File: src/rtl/stb_pkg.sv
// Shared types for the store buffer: entry layout for the default 32-bit
// configuration and the drain FSM state encoding.
package stb_pkg;

    localparam int STB_ADDR_WIDTH = 32;
    localparam int STB_DATA_WIDTH = 32;
    localparam int STB_SEL_WIDTH  = STB_DATA_WIDTH / 8;

    typedef struct packed {
        logic                      valid;
        logic [STB_ADDR_WIDTH-1:0] addr;
        logic [STB_DATA_WIDTH-1:0] data;
        logic [STB_SEL_WIDTH-1:0]  sel;
    } stb_entry_t;

    typedef enum logic {
        IDLE = 1'b0,
        REQ  = 1'b1
    } stb_state_e;

endpackage

File: src/rtl/stb_fwd_lookup.sv
// Combinational store-to-load lookup: walks entries from oldest to youngest so
// that younger stores overwrite older ones lane by lane.
module stb_fwd_lookup #(
    parameter int ADDR_WIDTH     = 32,
    parameter int DATA_WIDTH     = 32,
    parameter int BYTE_SEL_WIDTH = DATA_WIDTH / 8,
    parameter int FIFO_DEPTH     = 4,
    parameter int PTR_W          = $clog2(FIFO_DEPTH)
) (
    input  logic [ADDR_WIDTH-1:0]                      ld_word,
    input  logic [FIFO_DEPTH-1:0]                      entry_valid,
    input  logic [FIFO_DEPTH-1:0][ADDR_WIDTH-1:0]      entry_addr,
    input  logic [FIFO_DEPTH-1:0][DATA_WIDTH-1:0]      entry_data,
    input  logic [FIFO_DEPTH-1:0][BYTE_SEL_WIDTH-1:0]  entry_sel,
    input  logic [PTR_W-1:0]                           head_ptr,
    output logic [BYTE_SEL_WIDTH-1:0]                  covered,
    output logic [DATA_WIDTH-1:0]                      data
);

    logic [FIFO_DEPTH-1:0] match;
    logic [PTR_W-1:0]      idx;

    genvar gi;
    generate
        for (gi = 0; gi < FIFO_DEPTH; gi++) begin : g_match
            assign match[gi] = entry_valid[gi] && (entry_addr[gi] == ld_word);
        end
    endgenerate

    always_comb begin
        covered = '0;
        data    = '0;
        idx     = '0;
        for (int k = 0; k < FIFO_DEPTH; k++) begin
            idx = head_ptr + PTR_W'(k);
            if (match[idx]) begin
                for (int b = 0; b < BYTE_SEL_WIDTH; b++) begin
                    if (entry_sel[idx][b]) begin
                        covered[b]        = 1'b1;
                        data[b*8 +: 8]    = entry_data[idx][b*8 +: 8];
                    end
                end
            end
        end
    end

endmodule

File: src/rtl/store_buffer_fwd.sv
// Store buffer between the LSU and the dcache write port, with write
// coalescing into the youngest entry, byte-level load forwarding and fence.
module store_buffer_fwd
    import stb_pkg::*;
#(
    parameter int ADDR_WIDTH     = 32,
    parameter int DATA_WIDTH     = 32,
    parameter int BYTE_SEL_WIDTH = DATA_WIDTH / 8,
    parameter int FIFO_DEPTH     = 4,
    parameter bit COALESCE_EN    = 1'b1
) (
    input  logic                      clk,
    input  logic                      rst,
    input  logic [ADDR_WIDTH-1:0]     lsudbus2stb_addr,
    input  logic [DATA_WIDTH-1:0]     lsudbus2stb_wdata,
    input  logic [BYTE_SEL_WIDTH-1:0] lsudbus2stb_sel_byte,
    input  logic                      lsudbus2stb_w_en,
    input  logic                      lsudbus2stb_req,
    input  logic                      dmem_sel_i,
    output logic                      stb2dbuslsu_stall,
    output logic                      stb2dbuslsu_ack,
    input  logic [ADDR_WIDTH-1:0]     ld_addr,
    input  logic [BYTE_SEL_WIDTH-1:0] ld_sel_byte,
    input  logic                      ld_valid,
    output logic                      ld_fwd_hit,
    output logic [DATA_WIDTH-1:0]     ld_fwd_data,
    output logic                      ld_conflict,
    input  logic                      fence_i,
    output logic [ADDR_WIDTH-1:0]     stb2dcache_addr,
    output logic [DATA_WIDTH-1:0]     stb2dcache_wdata,
    output logic [BYTE_SEL_WIDTH-1:0] stb2dcache_sel_byte,
    output logic                      stb2dcache_w_en,
    output logic                      stb2dcache_req,
    output logic                      dmem_sel_o,
    input  logic                      dcache2stb_ack,
    output logic                      stb2dcache_empty
);

    localparam int PTR_W = $clog2(FIFO_DEPTH);
    localparam logic [PTR_W-1:0]      PTR_ONE   = PTR_W'(1);
    localparam logic [PTR_W:0]        CNT_ONE   = (PTR_W+1)'(1);
    localparam logic [PTR_W:0]        CNT_FULL  = (PTR_W+1)'(FIFO_DEPTH);
    localparam logic [ADDR_WIDTH-1:0] WORD_MASK = ~ADDR_WIDTH'(BYTE_SEL_WIDTH - 1);

    logic [FIFO_DEPTH-1:0]                     valid_reg;
    logic [FIFO_DEPTH-1:0][ADDR_WIDTH-1:0]     addr_reg;
    logic [FIFO_DEPTH-1:0][DATA_WIDTH-1:0]     data_reg;
    logic [FIFO_DEPTH-1:0][BYTE_SEL_WIDTH-1:0] sel_reg;

    logic [PTR_W-1:0] wr_ptr_reg, rd_ptr_reg, youngest_ptr;
    logic [PTR_W:0]   count_reg, count_next;
    stb_state_e       state_reg, state_next;
    logic             ack_reg;

    logic                      full, empty, in_flight;
    logic [ADDR_WIDTH-1:0]     store_word, ld_word;
    logic                      coalesce_possible, accept, do_push, do_merge, do_pop;
    logic [DATA_WIDTH-1:0]     merge_data, fwd_data;
    logic [BYTE_SEL_WIDTH-1:0] covered, req_covered;

    assign full         = (count_reg == CNT_FULL);
    assign empty        = (count_reg == '0);
    assign in_flight    = (state_reg == REQ);
    assign youngest_ptr = wr_ptr_reg - PTR_ONE;
    assign store_word   = lsudbus2stb_addr & WORD_MASK;
    assign ld_word      = ld_addr & WORD_MASK;

    // The youngest entry is only locked when it is also the head being drained.
    assign coalesce_possible = COALESCE_EN && !empty
                            && (addr_reg[youngest_ptr] == store_word)
                            && !(in_flight && (youngest_ptr == rd_ptr_reg));

    assign stb2dbuslsu_stall = fence_i | (full & ~coalesce_possible);
    assign accept   = lsudbus2stb_req & lsudbus2stb_w_en & dmem_sel_i & ~stb2dbuslsu_stall;
    assign do_merge = accept & coalesce_possible;
    assign do_push  = accept & ~coalesce_possible;
    assign do_pop   = in_flight & dcache2stb_ack;

    genvar gi;
    generate
        for (gi = 0; gi < BYTE_SEL_WIDTH; gi++) begin : g_lane
            assign merge_data[gi*8 +: 8]  = lsudbus2stb_sel_byte[gi] ? lsudbus2stb_wdata[gi*8 +: 8]
                                                                     : data_reg[youngest_ptr][gi*8 +: 8];
            assign ld_fwd_data[gi*8 +: 8] = ld_sel_byte[gi] ? fwd_data[gi*8 +: 8] : 8'h00;
        end
    endgenerate

    always_comb begin
        count_next = count_reg;
        if (do_push && !do_pop) begin
            count_next = count_reg + CNT_ONE;
        end else if (!do_push && do_pop) begin
            count_next = count_reg - CNT_ONE;
        end
    end

    always_comb begin
        state_next = state_reg;
        case (state_reg)
            IDLE: if (!empty) state_next = REQ;
            REQ:  if (do_pop && (count_next == '0)) state_next = IDLE;
            default: state_next = IDLE;
        endcase
    end

    // Push and pop never target the same slot, and a merge never hits the
    // in-flight head, so the three writes below are mutually disjoint.
    always_ff @(posedge clk or posedge rst) begin
        if (rst) begin
            valid_reg  <= '0;
            addr_reg   <= '0;
            data_reg   <= '0;
            sel_reg    <= '0;
            wr_ptr_reg <= '0;
            rd_ptr_reg <= '0;
            count_reg  <= '0;
            state_reg  <= IDLE;
            ack_reg    <= 1'b0;
        end else begin
            state_reg <= state_next;
            count_reg <= count_next;
            ack_reg   <= accept;
            if (do_push) begin
                valid_reg[wr_ptr_reg] <= 1'b1;
                addr_reg[wr_ptr_reg]  <= store_word;
                data_reg[wr_ptr_reg]  <= lsudbus2stb_wdata;
                sel_reg[wr_ptr_reg]   <= lsudbus2stb_sel_byte;
                wr_ptr_reg            <= wr_ptr_reg + PTR_ONE;
            end
            if (do_merge) begin
                data_reg[youngest_ptr] <= merge_data;
                sel_reg[youngest_ptr]  <= sel_reg[youngest_ptr] | lsudbus2stb_sel_byte;
            end
            if (do_pop) begin
                valid_reg[rd_ptr_reg] <= 1'b0;
                rd_ptr_reg            <= rd_ptr_reg + PTR_ONE;
            end
        end
    end

    stb_fwd_lookup #(
        .ADDR_WIDTH     (ADDR_WIDTH),
        .DATA_WIDTH     (DATA_WIDTH),
        .BYTE_SEL_WIDTH (BYTE_SEL_WIDTH),
        .FIFO_DEPTH     (FIFO_DEPTH),
        .PTR_W          (PTR_W)
    ) u_lookup (
        .ld_word     (ld_word),
        .entry_valid (valid_reg),
        .entry_addr  (addr_reg),
        .entry_data  (data_reg),
        .entry_sel   (sel_reg),
        .head_ptr    (rd_ptr_reg),
        .covered     (covered),
        .data        (fwd_data)
    );

    assign req_covered = covered & ld_sel_byte;
    assign ld_fwd_hit  = ld_valid && (req_covered == ld_sel_byte) && (ld_sel_byte != '0);
    assign ld_conflict = ld_valid && !ld_fwd_hit && (req_covered != '0);

    assign stb2dbuslsu_ack     = ack_reg;
    assign stb2dcache_addr     = addr_reg[rd_ptr_reg];
    assign stb2dcache_wdata    = data_reg[rd_ptr_reg];
    assign stb2dcache_sel_byte = sel_reg[rd_ptr_reg];
    assign stb2dcache_req      = in_flight;
    assign stb2dcache_w_en     = in_flight;
    assign dmem_sel_o          = in_flight;
    assign stb2dcache_empty    = empty;

endmodule

File: config.mk
export PLATFORM = ihp-sg13g2
export DESIGN_NAME = store_buffer_fwd
export DESIGN_NICKNAME = d
export VERILOG_FILES = /design/src/rtl/stb_pkg.sv /design/src/rtl/stb_fwd_lookup.sv /design/src/rtl/store_buffer_fwd.sv
export SDC_FILE = /design/constraint.sdc
export NUM_CORES = 1
export LEC_CHECK = 0
export BUFFER_PORTS_ARGS = -buffer_cell sg13g2_buf_2
export CAP_MARGIN = 20
export CORE_UTILIZATION = 56
export CTS_CLUSTER_DIAMETER = 200
export CTS_CLUSTER_SIZE = 6
export DETAILED_ROUTE_END_ITERATION = 8
export GPL_ROUTABILITY_DRIVEN = 0
export HOLD_SLACK_MARGIN = 0.08
export PLACE_DENSITY = 0.8
export RECOVER_POWER = 25
export SETUP_SLACK_MARGIN = 0.3
export SLEW_MARGIN = 10
export SYNTH_ARGS = -nofsm -noshare
export SYNTH_HDL_FRONTEND = slang
export SYNTH_SLANG_ARGS = --single-unit
File: constraint.sdc
create_clock -name clk -period 5.25 [get_ports clk]
set_input_delay 0.2625 -clock clk [delete_from_list [all_inputs] [get_ports clk]]
set_output_delay 0.2625 -clock clk [all_outputs]
set_load 0.1 [all_outputs]
### After elaboration in Yosys (flattened, before gate mapping)

Cells that the tools add are included.

* word-level logic and storage cells: 192
* input bits: 112
* register bits: 285
* output and inout bits: 108

* eq/ne operators: 8
* mux-type cells: 108
* magnitude comparators: 9
* add/sub/neg operators: 7
* reductions and logical operators: 26
* bitwise gates (word level): 16

Operators with widths (number)
* binary-select mux 32 bit (select 2 bit): 7
* 2-to-1 mux 32 bit: 13
* bitwise mux 128 bit: 3
* 2-to-1 mux 128 bit: 2
* 2-to-1 mux 8 bit: 24
* equality test 32 bit: 5
* demux 32 bit (select 2 bit): 2
* 2-to-1 mux 4 bit: 13
* binary-select mux 4 bit (select 2 bit): 5
* bitwise mux 16 bit: 2
* 2-to-1 mux 16 bit: 2
* 2-to-1 mux 1 bit: 24
* less-than comparator 2 x 3 -> 1 bit, second input constant: 6
* logical AND 1 bit: 17
* demux 4 bit (select 2 bit): 2
* bitwise AND 4 bit: 2
* binary-select mux 1 bit (select 2 bit): 4
* bitwise OR 4 bit: 2
* nonzero test 4 bit: 2
* bitwise AND 1 bit: 7
* greater-or-equal comparator 2 x 1 -> 1 bit, second input constant: 3
* logical NOT 3 bit: 2
* 2-to-1 mux 3 bit: 2
* logical NOT 1 bit: 5
* 13 further kinds: 18

### Logic depth before layout (Yosys ltp)

Gate-level depths: netlist of the first run.

* depth after elaboration: 20
* gate-level depth with buffers: 16
* gate-level depth less buffers: 9

### By module

A second synthesis of the first run with hierarchy kept.

* cell total of the unflattened synthesis: 2723
* area, all modules: 43262.8 sq um

By module, submodules not included
* store_buffer_fwd: cells each 1538, sequential area each 13569.9 sq um, times used 1, area an instance 30276.0 sq um
* stb_fwd_lookup: cells each 1185, sequential area each 0.0 sq um, times used 1, area an instance 12986.8 sq um

### Least setup slack after synthesis of the first run

No wires, ideal clock.

* path kind: reg2out
* start: reg rd_ptr_reg[1]
* end: out ld_conflict
* buffers on the path: 2
* arrival: 2630 ps
* path slack: 2358 ps
* required time: 4988 ps
* stages on the path, launching flop included: 10
* cell sequence: dfrbpq_1 buf_1 buf_4 mux2_1 nor2_1 a21oi_1 a22oi_1 nand3_1 a22oi_1 a221oi_1

* longest elaborated chain between the ends: 17

Ends and longest elaborated chain
* from (decl): line store_buffer_fwd.sv:50 `logic [PTR_W-1:0] wr_ptr_reg, rd_ptr_reg, youngest_ptr;`
* from (signal assigned): line store_buffer_fwd.sv:136 `rd_ptr_reg <= rd_ptr_reg + PTR_ONE;`
* binary-select mux 4 bit (select 2 bit) *
* 2-to-1 mux 4 bit *
* via stb2dcache_sel_byte[1]: line store_buffer_fwd.sv:31 `output logic [BYTE_SEL_WIDTH-1:0] stb2dcache_sel_byte,`
* 2-to-1 mux 1 bit *: line stb_fwd_lookup.sv:38 `if (entry_sel[idx][b]) begin`
* 2-to-1 mux 4 bit *: line stb_fwd_lookup.sv:36 `if (match[idx]) begin`
* 2-to-1 mux 1 bit: line stb_fwd_lookup.sv:38
* 2-to-1 mux 4 bit *: line stb_fwd_lookup.sv:36
* 2-to-1 mux 1 bit: line stb_fwd_lookup.sv:38
* 2-to-1 mux 4 bit *: line stb_fwd_lookup.sv:36
* 2-to-1 mux 1 bit: line stb_fwd_lookup.sv:38
* 2-to-1 mux 4 bit *: line stb_fwd_lookup.sv:36
* bitwise AND 4 bit *: line store_buffer_fwd.sv:158 `assign req_covered = covered & ld_sel_byte;`
* equality test 4 bit: line store_buffer_fwd.sv:159 `assign ld_fwd_hit = ld_valid && (req_covered == ld_sel_byte) && (ld_sel_byte != '0);`
* logical AND 1 bit (2 in series): line store_buffer_fwd.sv:159
* logical NOT 1 bit: line store_buffer_fwd.sv:160 `assign ld_conflict = ld_valid && !ld_fwd_hit && (req_covered != '0);`
* logical AND 1 bit: line store_buffer_fwd.sv:160
* logical AND 1 bit *: line store_buffer_fwd.sv:160
* to (decl): line store_buffer_fwd.sv:27 `output logic ld_conflict,`

Mark *: on every way through the listed nets, which the timed path passes. The rest lies on a longest branch. The select of a mux whose other input is x is not followed.

### Worst setup path after layout of the first run

* start: reg wr_ptr_reg[1]
* end: reg data_reg[18] (netlist name)

* longest elaborated chain between the ends: 15

Ends and longest elaborated chain
* from (decl): line store_buffer_fwd.sv:50
* from (signal assigned): line store_buffer_fwd.sv:128 `wr_ptr_reg <= wr_ptr_reg + PTR_ONE;`
* subtractor 2 x 1 -> 2 bit: line store_buffer_fwd.sv:64 `assign youngest_ptr = wr_ptr_reg - PTR_ONE;`
* binary-select mux 32 bit (select 2 bit): line store_buffer_fwd.sv:70 `&& (addr_reg[youngest_ptr] == store_word)`
* 2-to-1 mux 32 bit (not written as such): line store_buffer_fwd.sv:70
* equality test 32 bit: line store_buffer_fwd.sv:70
* logical AND 1 bit: line store_buffer_fwd.sv:70
* logical AND 1 bit: line store_buffer_fwd.sv:71 `&& !(in_flight && (youngest_ptr == rd_ptr_reg));`
* inverter 1 bit: line store_buffer_fwd.sv:73, store_buffer_fwd.sv:76
* bitwise AND 1 bit: line store_buffer_fwd.sv:73 `assign stb2dbuslsu_stall = fence_i | (full & ~coalesce_possible);`
* bitwise OR 1 bit: line store_buffer_fwd.sv:73
* inverter 1 bit: line store_buffer_fwd.sv:74 `assign accept = lsudbus2stb_req & lsudbus2stb_w_en & dmem_sel_i & ~stb2dbuslsu_stall;`
* bitwise AND 1 bit: line store_buffer_fwd.sv:74
* bitwise AND 1 bit: line store_buffer_fwd.sv:76 `assign do_push = accept & ~coalesce_possible;`
* 2-to-1 mux 128 bit: line store_buffer_fwd.sv:123 `if (do_push) begin`
* bitwise mux 128 bit: line store_buffer_fwd.sv:131 `data_reg[youngest_ptr] <= merge_data;`
* 2-to-1 mux 128 bit *: line store_buffer_fwd.sv:130 `if (do_merge) begin`
* to (signal, indexed assignment): line store_buffer_fwd.sv:126 `data_reg[wr_ptr_reg] <= lsudbus2stb_wdata;`
* to (signal, indexed assignment): line store_buffer_fwd.sv:131
* to (decl): line store_buffer_fwd.sv:47 `logic [FIFO_DEPTH-1:0][DATA_WIDTH-1:0] data_reg;`

Mark *: on every way between the ends. The rest lies on a longest branch, timed or not. The select of a mux whose other input is x is not followed.
A chain may end at the register's enable or synchronous reset.

==> results of run 1 <==
==> per-stage QoR <==
stage	instances	cell area (um2)	hold slack [ns]	setup slack (ns)	util, %
2_1_floorplan	2248	40700	0.278	2.36	-
3_3_place_gp	2407	40500	0.295	1.58	56.8
6_report	2466	42900	0.113	1.40	60.2
3_5_place_dp	2407	40500	0.298	1.58	56.8
4_1_cts	2466	42900	0.0801	1.55	60.2
5_1_grt	2466	42900	0.0806	1.24	60.2
==> routing by layer <==
layer / vias up / global-route usage, %
Metal5: - / 0.121
Metal4: 32 / 0.810
Metal3: 1069 / 21.0
Metal2: 9257 / 32.5
Metal1: 8818 / -
==> layout by cell type, fill, tap and decap left out <==
cell      instances
nor2b_1          24
buf_8             9
buf_16           48
mux4_1           99
o21ai_1         139
nor4_1           26
a221oi_1         43
mux2_1          452
a21o_1           40
buf_1           241
buf_2           212
inv_4             1
inv_1            87
and2_2            2
nor2_1          101
nand4_1          70
a21oi_1          73
nand3_1          23
nor2_2            3
xnor2_1         119
nor3_1           22
and3_1           18
or2_1             4
inv_2             1
tielo             2
dfrbpq_1        277
or3_1             2
nand3b_1          4
a22oi_1          63
xor2_1           26
and2_1           20
nor3_2            1
nand2_1         147
nand2_2           2
and4_1            9
or4_1             2
nor4_2           14
nand2b_1         40
==> critical path, delay by kind of cell, from the launching register on <==
family / cells / cell delay (ns)
buffers and inverters: 3 / 1.00
and+or+nand+nor: 4 / 1.71
DFF: 1 / 0.31
xor gates and xnor gates: 1 / 0.16
muxes: 2 / 0.53
==> how the worst min path moves through the flow <==
stage / startpoint / endpoint / slack [ns] / cells after the start
final: lsudbus2stb_req / stb2dbuslsu_ack$_DFF_PP0_ / 0.11 / 3
after global routing: lsudbus2stb_req / stb2dbuslsu_ack$_DFF_PP0_ / 0.08 / 3
after CTS: lsudbus2stb_req / stb2dbuslsu_ack$_DFF_PP0_ / 0.08 / 3
after detailed placement: count_reg[2]$_DFF_PP0_ / count_reg[2]$_DFF_PP0_ / 0.30 / 1
after global placement: sel_reg[8]$_DFF_PP0_ / sel_reg[8]$_DFF_PP0_ / 0.30 / 2
after floorplan: count_reg[2]$_DFF_PP0_ / count_reg[2]$_DFF_PP0_ / 0.28 / 1
==> synth_stat cells (all sizes together) <==
cell         number  share of area, %
mux2            452                20
buf             292               9.6
dfrbpq          277                33
nand2           149               2.7
o21ai           139               3.1
xnor2           119               4.2
nor2            104               1.9
mux4             99               9.3
inv              87               1.2
a21oi            73               1.6
nand4            70               1.9
a22oi            63               1.7
a221oi           43               1.5
a21o             40               1.2
nand2b           40              0.89
nor4             40               1.4
xor2             26              0.93
nor2b            24              0.53
nand3            23              0.51
nor3             23              0.53
and2             22              0.50
and3             18              0.56
and4              9              0.32
nand3b            4              0.12
or2               4             0.089
dlygate4sd2       2             0.071
or3               2             0.062
or4               2             0.071
tielo             1             0.018
==> power by group through the flow <==
stage | logic [W] | registers, W | clock network (W)
finish | 0.00695 | 0.00478 | 0.00215
global route | 0.00732 | 0.00486 | 0.00222
CTS | 0.00688 | 0.00475 | 0.00214
detailed placement | 0.00683 | 0.00477 | 0
global placement | 0.00668 | 0.00470 | 0
floorplan | 0.00578 | 0.00451 | 0
==> logic make-up after synthesis <==
family	Yosys count	synth area share, %
compound gates	358	9.18
xor+xnor	145	5.17
mux	551	29.4
other cells	1	0.0178
flops	277	33.3
buf+inv	381	10.9
simple gates	534	12.1
==> layout make-up <==
| cell class | instances | share of cell area (%) |
|---|---|---|
| timing repair buffer | 453 | 8.57 |
| multi-input combinational | 1588 | 53.0 |
| inverter | 87 | 1.11 |
| tie | 2 | 0.0339 |
| clock buffer | 57 | 5.57 |
| clock inverter | 2 | 0.0381 |
| sequential | 277 | 31.7 |
==> key figures, run 1 <==
Run status
  – Run status: finished clean

STA
  – Fin crit period: just under 4 ns
  – Max frequency: 260 MHz
  – Final TNS setup: 0 ns
  – Crit share post-route: between 70 and 80%
  – RSZ-0062 raised after global routing: false
  – Max-fanout violation count: 0
  – Worst-margin pin slew: approximately 1.3 ns
  – Final setup vio count: 0
  – Slew headroom: about half
  – Worst Clk Skew: approximately 0.0094 ns
  – Max Slew Vio Count: 0
  – Final hold vios: 0

Pwr
  – Total net switching power: 0.00540 W
  – Flop pwr share: around a third
  – Logic pwr share: 50.1%
  – Clock share of power: between 10% and 20%
  – Tot Pwr: between 0.01 and 0.015 W
  – Worst VDD drop: roughly 4.8 mV
  – P_int: about 0.0085 W
  – Pwr/cell area: between 300 and 400 nW/um2
  – P_leak: approximately 2100 nW
  – Net Sw Frac: around two fifths

Synth
  – Syn Inst Count: around 2200
  – Post-Syn Area per Cell: between 15 and 20 um2
  – Sequential share of the synthesized area: approximately a third
  – Yosys reg bits: approximately 280
  – Synth Cell Area: slightly above 40000 um2
  – Netlist cell types: 39
  – Synth Warn #: 1

Worst hold path
  – Worst min path class: in -> reg

Detailed routing
  – Iteration-0 DRC Markers: approximately 1600
  – Final Routed Wirelength: between 90 and 100 mm
  – Wire length on Metal2: approximately 46 mm
  – DRC viols: 0
  – Top Layer Used: Metal5
  – Routed vias/inst: around 7.8
  – First-pass iteration count of the detailed router: 5
  – WL per Instance: 39.4 um
  – Routed Antenna Nets: 0
  – Vias: ~19000
  – Metal3 WL: roughly 43 mm
  – Routed wl Metal4: ~7.5 mm

Floorplanning
  – DIE WIDTH: roughly 300 um
  – Initial Util: 57.2%
  – Core area: slightly above 70000 um2
  – Die Y: 305 um
  – Top Ports: 220
  – Die ar.: roughly 93000 um2
  – Cell row count: 70
  – # Taps: 0

Setup path
  – RR Startpoint: wr_ptr_reg[1]$_DFFE_PP0P_
  – Worst path most repeated cell: buf_1
  – Max FO, Critical Path: 8
  – Worst R2R Path Depth: 10
  – CP cell instances: buf_1 > buf_1 > mux4_1 > xnor2_1 > nand4_1 > nor4_2 > nand3_1 > nor4_1 > buf_1 > mux2_1
  – Worst Setup SP: wr_ptr_reg[1]$_DFFE_PP0P_
  – Crit end category: register
  – Critical path type: reg -> reg
  – Crit path capture: data_reg[18]$_DFF_PP0_
  – Worst r2r dst: data_reg[18]$_DFF_PP0_
  – Max incr delay on CP: 1.05 ns
  – CP Launch Type: register
  – Internal reg-to-reg setup slack: approximately 1.4 ns
  – Critical path arrival: 4.05 ns
  – Data required time of the worst path: around 5.5 ns
  – CP max stage cell: nor4_1

Clock tree
  – Post-CTS resize count: 0
  – TritonCTS clock tree: done
  – Setup Buffers After CTS: 0
  – Worst skew pair latency: roughly 0.33 ns
  – Root buffer cell: buf_8
  – CTS Hold Bufs: 0
  – Num CTS Buffers: 56
  – CTS Sinks: 277
  – Clock Path Buffers: 3
  – # H-tree levels: 3
  – CTS clk-pin slew, worst paths: 0.02 ns

Placement
  – IO buf count: around 210
  – Hpwl dp: ~76 mm

GRT
  – Initial antenna violation count: 0
  – Largest net degree at the start of global routing: 9
  – All-Layer GR Usage: 13.3%
  – First-pass GRT wire length: roughly 150 mm
  – Vias in the first global route: 19000
  – Total congestion overflow: 0

Finish
  – Area Growth Syn to Fin: 5.25%
  – Total Nets Final: 2577
  – Fraction of layout cells with a size suffix above 1: a little under an eighth
  – Multi-input gate area: around 23000 um2
  – Largest register FFs: roughly 130
  – Register area: 13600 um2
  – Antenna fix cells: 0
  – Fillers: roughly 3500

Flow run
  – Max_cap viols: 0
No activity file was read; power rests on OpenSTA's default activity.
==> run 2: changes to the inputs <==
--- a/config.mk
+++ b/config.mk
@@ -7,13 +7,13 @@
 export LEC_CHECK = 0
 export BUFFER_PORTS_ARGS = -buffer_cell sg13g2_buf_2
 export CAP_MARGIN = 20
-export CORE_UTILIZATION = 56
+export CORE_UTILIZATION = 62
 export CTS_CLUSTER_DIAMETER = 200
 export CTS_CLUSTER_SIZE = 6
 export DETAILED_ROUTE_END_ITERATION = 8
 export GPL_ROUTABILITY_DRIVEN = 0
 export HOLD_SLACK_MARGIN = 0.08
-export PLACE_DENSITY = 0.8
+export PLACE_DENSITY = 0.84
 export RECOVER_POWER = 25
 export SETUP_SLACK_MARGIN = 0.3
 export SLEW_MARGIN = 10
==> constraint.sdc (replaced) <==
create_clock -name clk -period 3.6 [get_ports clk]
set_input_delay 0.18 -clock clk [delete_from_list [all_inputs] [get_ports clk]]
set_output_delay 0.18 -clock clk [all_outputs]
set_load 0.1 [all_outputs]
==> run 2 against run 1 <==
Against the previous run:
- wire length up 1.0%
- cell count rose by 2.8%
- total power increased by 47%
- register-to-register slack got worse by 0.87 ns
- critical path depth unchanged
- cell area up 2.5%
- sequential power rose by 46%
- core utilization rose by 7.7 points
- worst setup slack got worse by 0.90 ns
- global-route usage is 1.3 points higher
- sequential cell count stayed put
- critical path type is now reg -> out
- largest power group unchanged
- highest routed layer unchanged
==> key figures, run 2 (synthesized netlist as in run 1, its figures left out) <==
Pwr
  – Pwr/cell area: 463 nW/um2 (was 324 nW/um2)
  – Net Sw Frac: 39.0% (was 38.9%)
  – P_leak: 1660 nW (was 2080 nW)
  – Logic pwr share: 50.2% (was 50.1%)
  – Worst VDD drop: 8.89 mV (was 4.77 mV)
  – P_int: 0.0124 W (was 0.00848 W)
  – Flop pwr share: 34.3% (was 34.4%)
  – Clock share of power: 15.5% (about the same)
  – Total net switching power: 0.00794 W (was 0.00540 W)

Setup path
  – Internal reg-to-reg setup slack: 0.53 ns (was 1.40 ns)
  – Buffers & Inverters on Critical Path: 1 (was 3)
  – CP Launch Type: register (unchanged)
  – Worst path most repeated cell: a221oi_1 (was buf_1)
  – Worst Setup SP: addr_reg[59]$_DFFE_PP0P_ (was wr_ptr_reg[1]$_DFFE_PP0P_)
  – CP cell instances: xnor2_1 > nand4_1 > nor4_2 > and2_1 > a221oi_1 > a221oi_1 > a221oi_1 > o21ai_1 > and2_1 > buf_2 (was buf_1 > buf_1 > mux4_1 > xnor2_1 > nand4_1 > nor4_2 > nand3_1 > nor4_1 > buf_1 > mux2_1)
  – Crit end category: primary output (was register)
  – Largest delay share family, worst path: compound AO/OA/AOI/OAI gates (was simple AND/OR/NAND/NOR gates)
  – Data required time of the worst path: 3.42 ns (was 5.45 ns)
  – Critical path arrival: 2.92 ns (was 4.05 ns)
  – Max FO, Critical Path: 5 (was 8)
  – Stages on the worst setup path: 10 (unchanged)
  – RR Startpoint: wr_ptr_reg[0]$_DFFE_PP0P_ (was wr_ptr_reg[1]$_DFFE_PP0P_)
  – Crit path capture: ld_fwd_data[8] (was data_reg[18]$_DFF_PP0_)
  – Max incr delay on CP: 0.55 ns (was 1.05 ns)
  – CP max stage cell: a221oi_1 (was nor4_1)
  – Worst r2r dst: data_reg[71]$_DFF_PP0_ (was data_reg[18]$_DFF_PP0_)
  – Worst R2R Path Depth: 11 (was 10)
  – Critical path type: reg -> out (was reg -> reg)

GRT
  – First-pass GRT wire length: 145 mm (was 146 mm)
  – Initial antenna violation count: 0 (unchanged)
  – Total congestion overflow: 0 (unchanged)
  – Largest net degree at the start of global routing: 9 (unchanged)
  – Vias in the first global route: 19100 (was 19000)
  – All-Layer GR Usage: 14.6% (was 13.3%)

STA
  – Crit share post-route: between 80% and 90%
  – Fin crit period: just over 3 ns
  – Final hold vios: 0 (unchanged)
  – Worst-margin pin slew: 0.620 ns (was 1.26 ns)
  – RSZ-0062 raised after global routing: false (unchanged)
  – Worst Clk Skew: 0.0115 ns (was 0.00942 ns)
  – Final setup vio count: 0 (unchanged)
  – WHS: 0.111 ns (was 0.113 ns)
  – Max frequency: 323 MHz
  – Max Slew Vio Count: 0 (unchanged)
  – Max-fanout violation count: 0 (unchanged)
  – Final TNS setup: 0 ns (unchanged)
  – Slew headroom: 75.3% (was 49.8%)

Finish
  – Commonest non-fill, non-tap cells in the layout: mux2_1 (452), dfrbpq_1 (277), buf_1 (235) (was mux2_1 (452), dfrbpq_1 (277), buf_1 (241))
  – Fraction of layout cells with a size suffix above 1: 12.4% (was 11.9%)
  – Commonest non-fill, non-tap cell in the layout: mux2_1 (unchanged)
  – Layout Utilization: 67.8% (was 60.2%)
  – Total Nets Final: 2645 (was 2577)
  – Fillers: 2801 (was 3492)
  – Largest register FFs: 128 (unchanged)
  – Area Growth Syn to Fin: 7.89% (was 5.25%)
  – Antenna fix cells: 0 (unchanged)

Floorplanning
  – # Taps: 0 (unchanged)
  – DIE WIDTH: 291 um (was 305 um)
  – Die Y: 291 um (was 305 um)
  – Top Ports: 220 (unchanged)
  – Cell row count: 67 (was 70)
  – Core area: 64800 um2 (was 71300 um2)
  – Die ar.: 84900 um2 (was 92800 um2)
  – Initial Util: 62.9% (was 57.2%)

Run status
  – Run status: finished clean (unchanged)

Clock tree
  – CTS clk-pin slew, worst paths: 0.02 ns (about the same)
  – Clock Path Buffers: 3 (unchanged)
  – Num CTS Buffers: 56 (unchanged)
  – TritonCTS clock tree: done (unchanged)
  – CTS Sinks: 277 (unchanged)
  – # H-tree levels: 3 (unchanged)
  – Root buffer cell: buf_8 (unchanged)
  – Worst skew pair latency: 0.33 ns (about the same)

Worst hold path
  – Worst hold path stage count: 3 (unchanged)
  – Worst min path class: in -> reg (unchanged)

Detailed routing
  – Vias: 19500 (was 19200)
  – Wire length on Metal2: 45.5 mm (was 46.0 mm)
  – WL per Instance: 38.8 um (was 39.4 um)
  – First-pass iteration count of the detailed router: 5 (unchanged)
  – DRC viols: 0 (unchanged)
  – Iteration-0 DRC Markers: 1822 (was 1608)
  – Routed vias/inst: 7.71 (was 7.78)
  – Final Routed Wirelength: 98.2 mm (was 97.2 mm)
  – Routed wl Metal4: 9.64 mm (was 7.47 mm)
  – Routed Antenna Nets: 0 (unchanged)
  – Metal3 WL: 42.6 mm (was 43.3 mm)

Placement
  – Hpwl dp: 74.6 mm (was 76.3 mm)
  – IO buf count: 213 (unchanged)

Flow run
  – Max_cap viols: 0 (unchanged)
## run 2: cell count changes in the layout (fill, tap and decap cells not counted)
| cell | delta |
|---|---|
| buf_1 | -6 |
| buf_2 | +13 |
| buf_4 | +5 |
| buf_8 | +1 |
| dlygate4sd3_1 | +55 |
| nor3_1 | -1 |
| nor3_2 | +1 |
## run 2: area by class of cell
| cell class | count | area, um2 | share of cell area (%) |
|---|---|---|---|
| timing repair buffer | 521 | 4740 | 10.8 |
| clock inverter | 2 | 16.3 | 0.0372 |
| inverter | 87 | 475 | 1.08 |
| multi-input combinational | 1588 | 22700 | 51.7 |
| sequential | 277 | 13600 | 30.9 |
| tie | 2 | 14.5 | 0.0330 |
| clock buffer | 57 | 2390 | 5.44 |
## run 2: power by group through the flow
stage	combinational (W)	sequential [W]	clock, W
floorplan	0.00843	0.00657	0
global placement	0.00968	0.00687	0
detailed placement	0.00992	0.00695	0
CTS	0.0101	0.00694	0.00313
global route	0.0107	0.00709	0.00325
finish	0.0102	0.00699	0.00314
## run 2: repair_timing
item / in CTS / in global routing
hold buffers: 50 / 5
gates resized for setup: 0 / 1
setup buffers: 0 / 2
hold endpoints to repair: 114 / 7
endpoints found under the setup margin: 0 / 17
## run 2: worst min path at each step
stage                            from                      end  slack, ns
3_5_place_dp   count_reg[2]$_DFF_PP0_   count_reg[2]$_DFF_PP0_       0.30
3_3_place_gp   data_reg[67]$_DFF_PP0_   data_reg[67]$_DFF_PP0_       0.29
2_1_floorplan  count_reg[2]$_DFF_PP0_   count_reg[2]$_DFF_PP0_       0.28
4_1_cts          lsudbus2stb_wdata[7]  data_reg[103]$_DFF_PP0_       0.08
5_1_grt         lsudbus2stb_wdata[25]  data_reg[121]$_DFF_PP0_       0.09
6_report        lsudbus2stb_wdata[25]   data_reg[89]$_DFF_PP0_       0.11
## run 2: stage by stage
step           power [W]  std cells  area, um2  setup slack (ns)
2_1_floorplan     0.0150       2248      40700             0.790
3_3_place_gp      0.0165       2418      40600             0.613
3_5_place_dp      0.0169       2418      40600             0.537
4_1_cts           0.0201       2527      43800             0.341
5_1_grt           0.0210       2534      43900             0.327
6_report          0.0203       2534      43900             0.503
## run 2: per-layer routing
metal	GRT usage [%]	part of all wire, %	vias to the layer above
Metal4	1.76	9.8	56
Metal3	22.5	43	1305
Metal1	-	-	8961
Metal5	0.130	0.51	-
Metal2	35.5	46	9208
## run 2: worst reg2reg max path, stage delays in order, from the launching register on
cell and delay [ns]:
dfrbpq_1 0.31, buf_1 0.35, mux4_1 0.35, xnor2_1 0.12
nor2b_1 0.14, and4_1 0.17, nand3_1 0.30, and3_1 0.31
nor2_2 0.17, buf_1 0.27, buf_1 0.29, a221oi_1 0.15
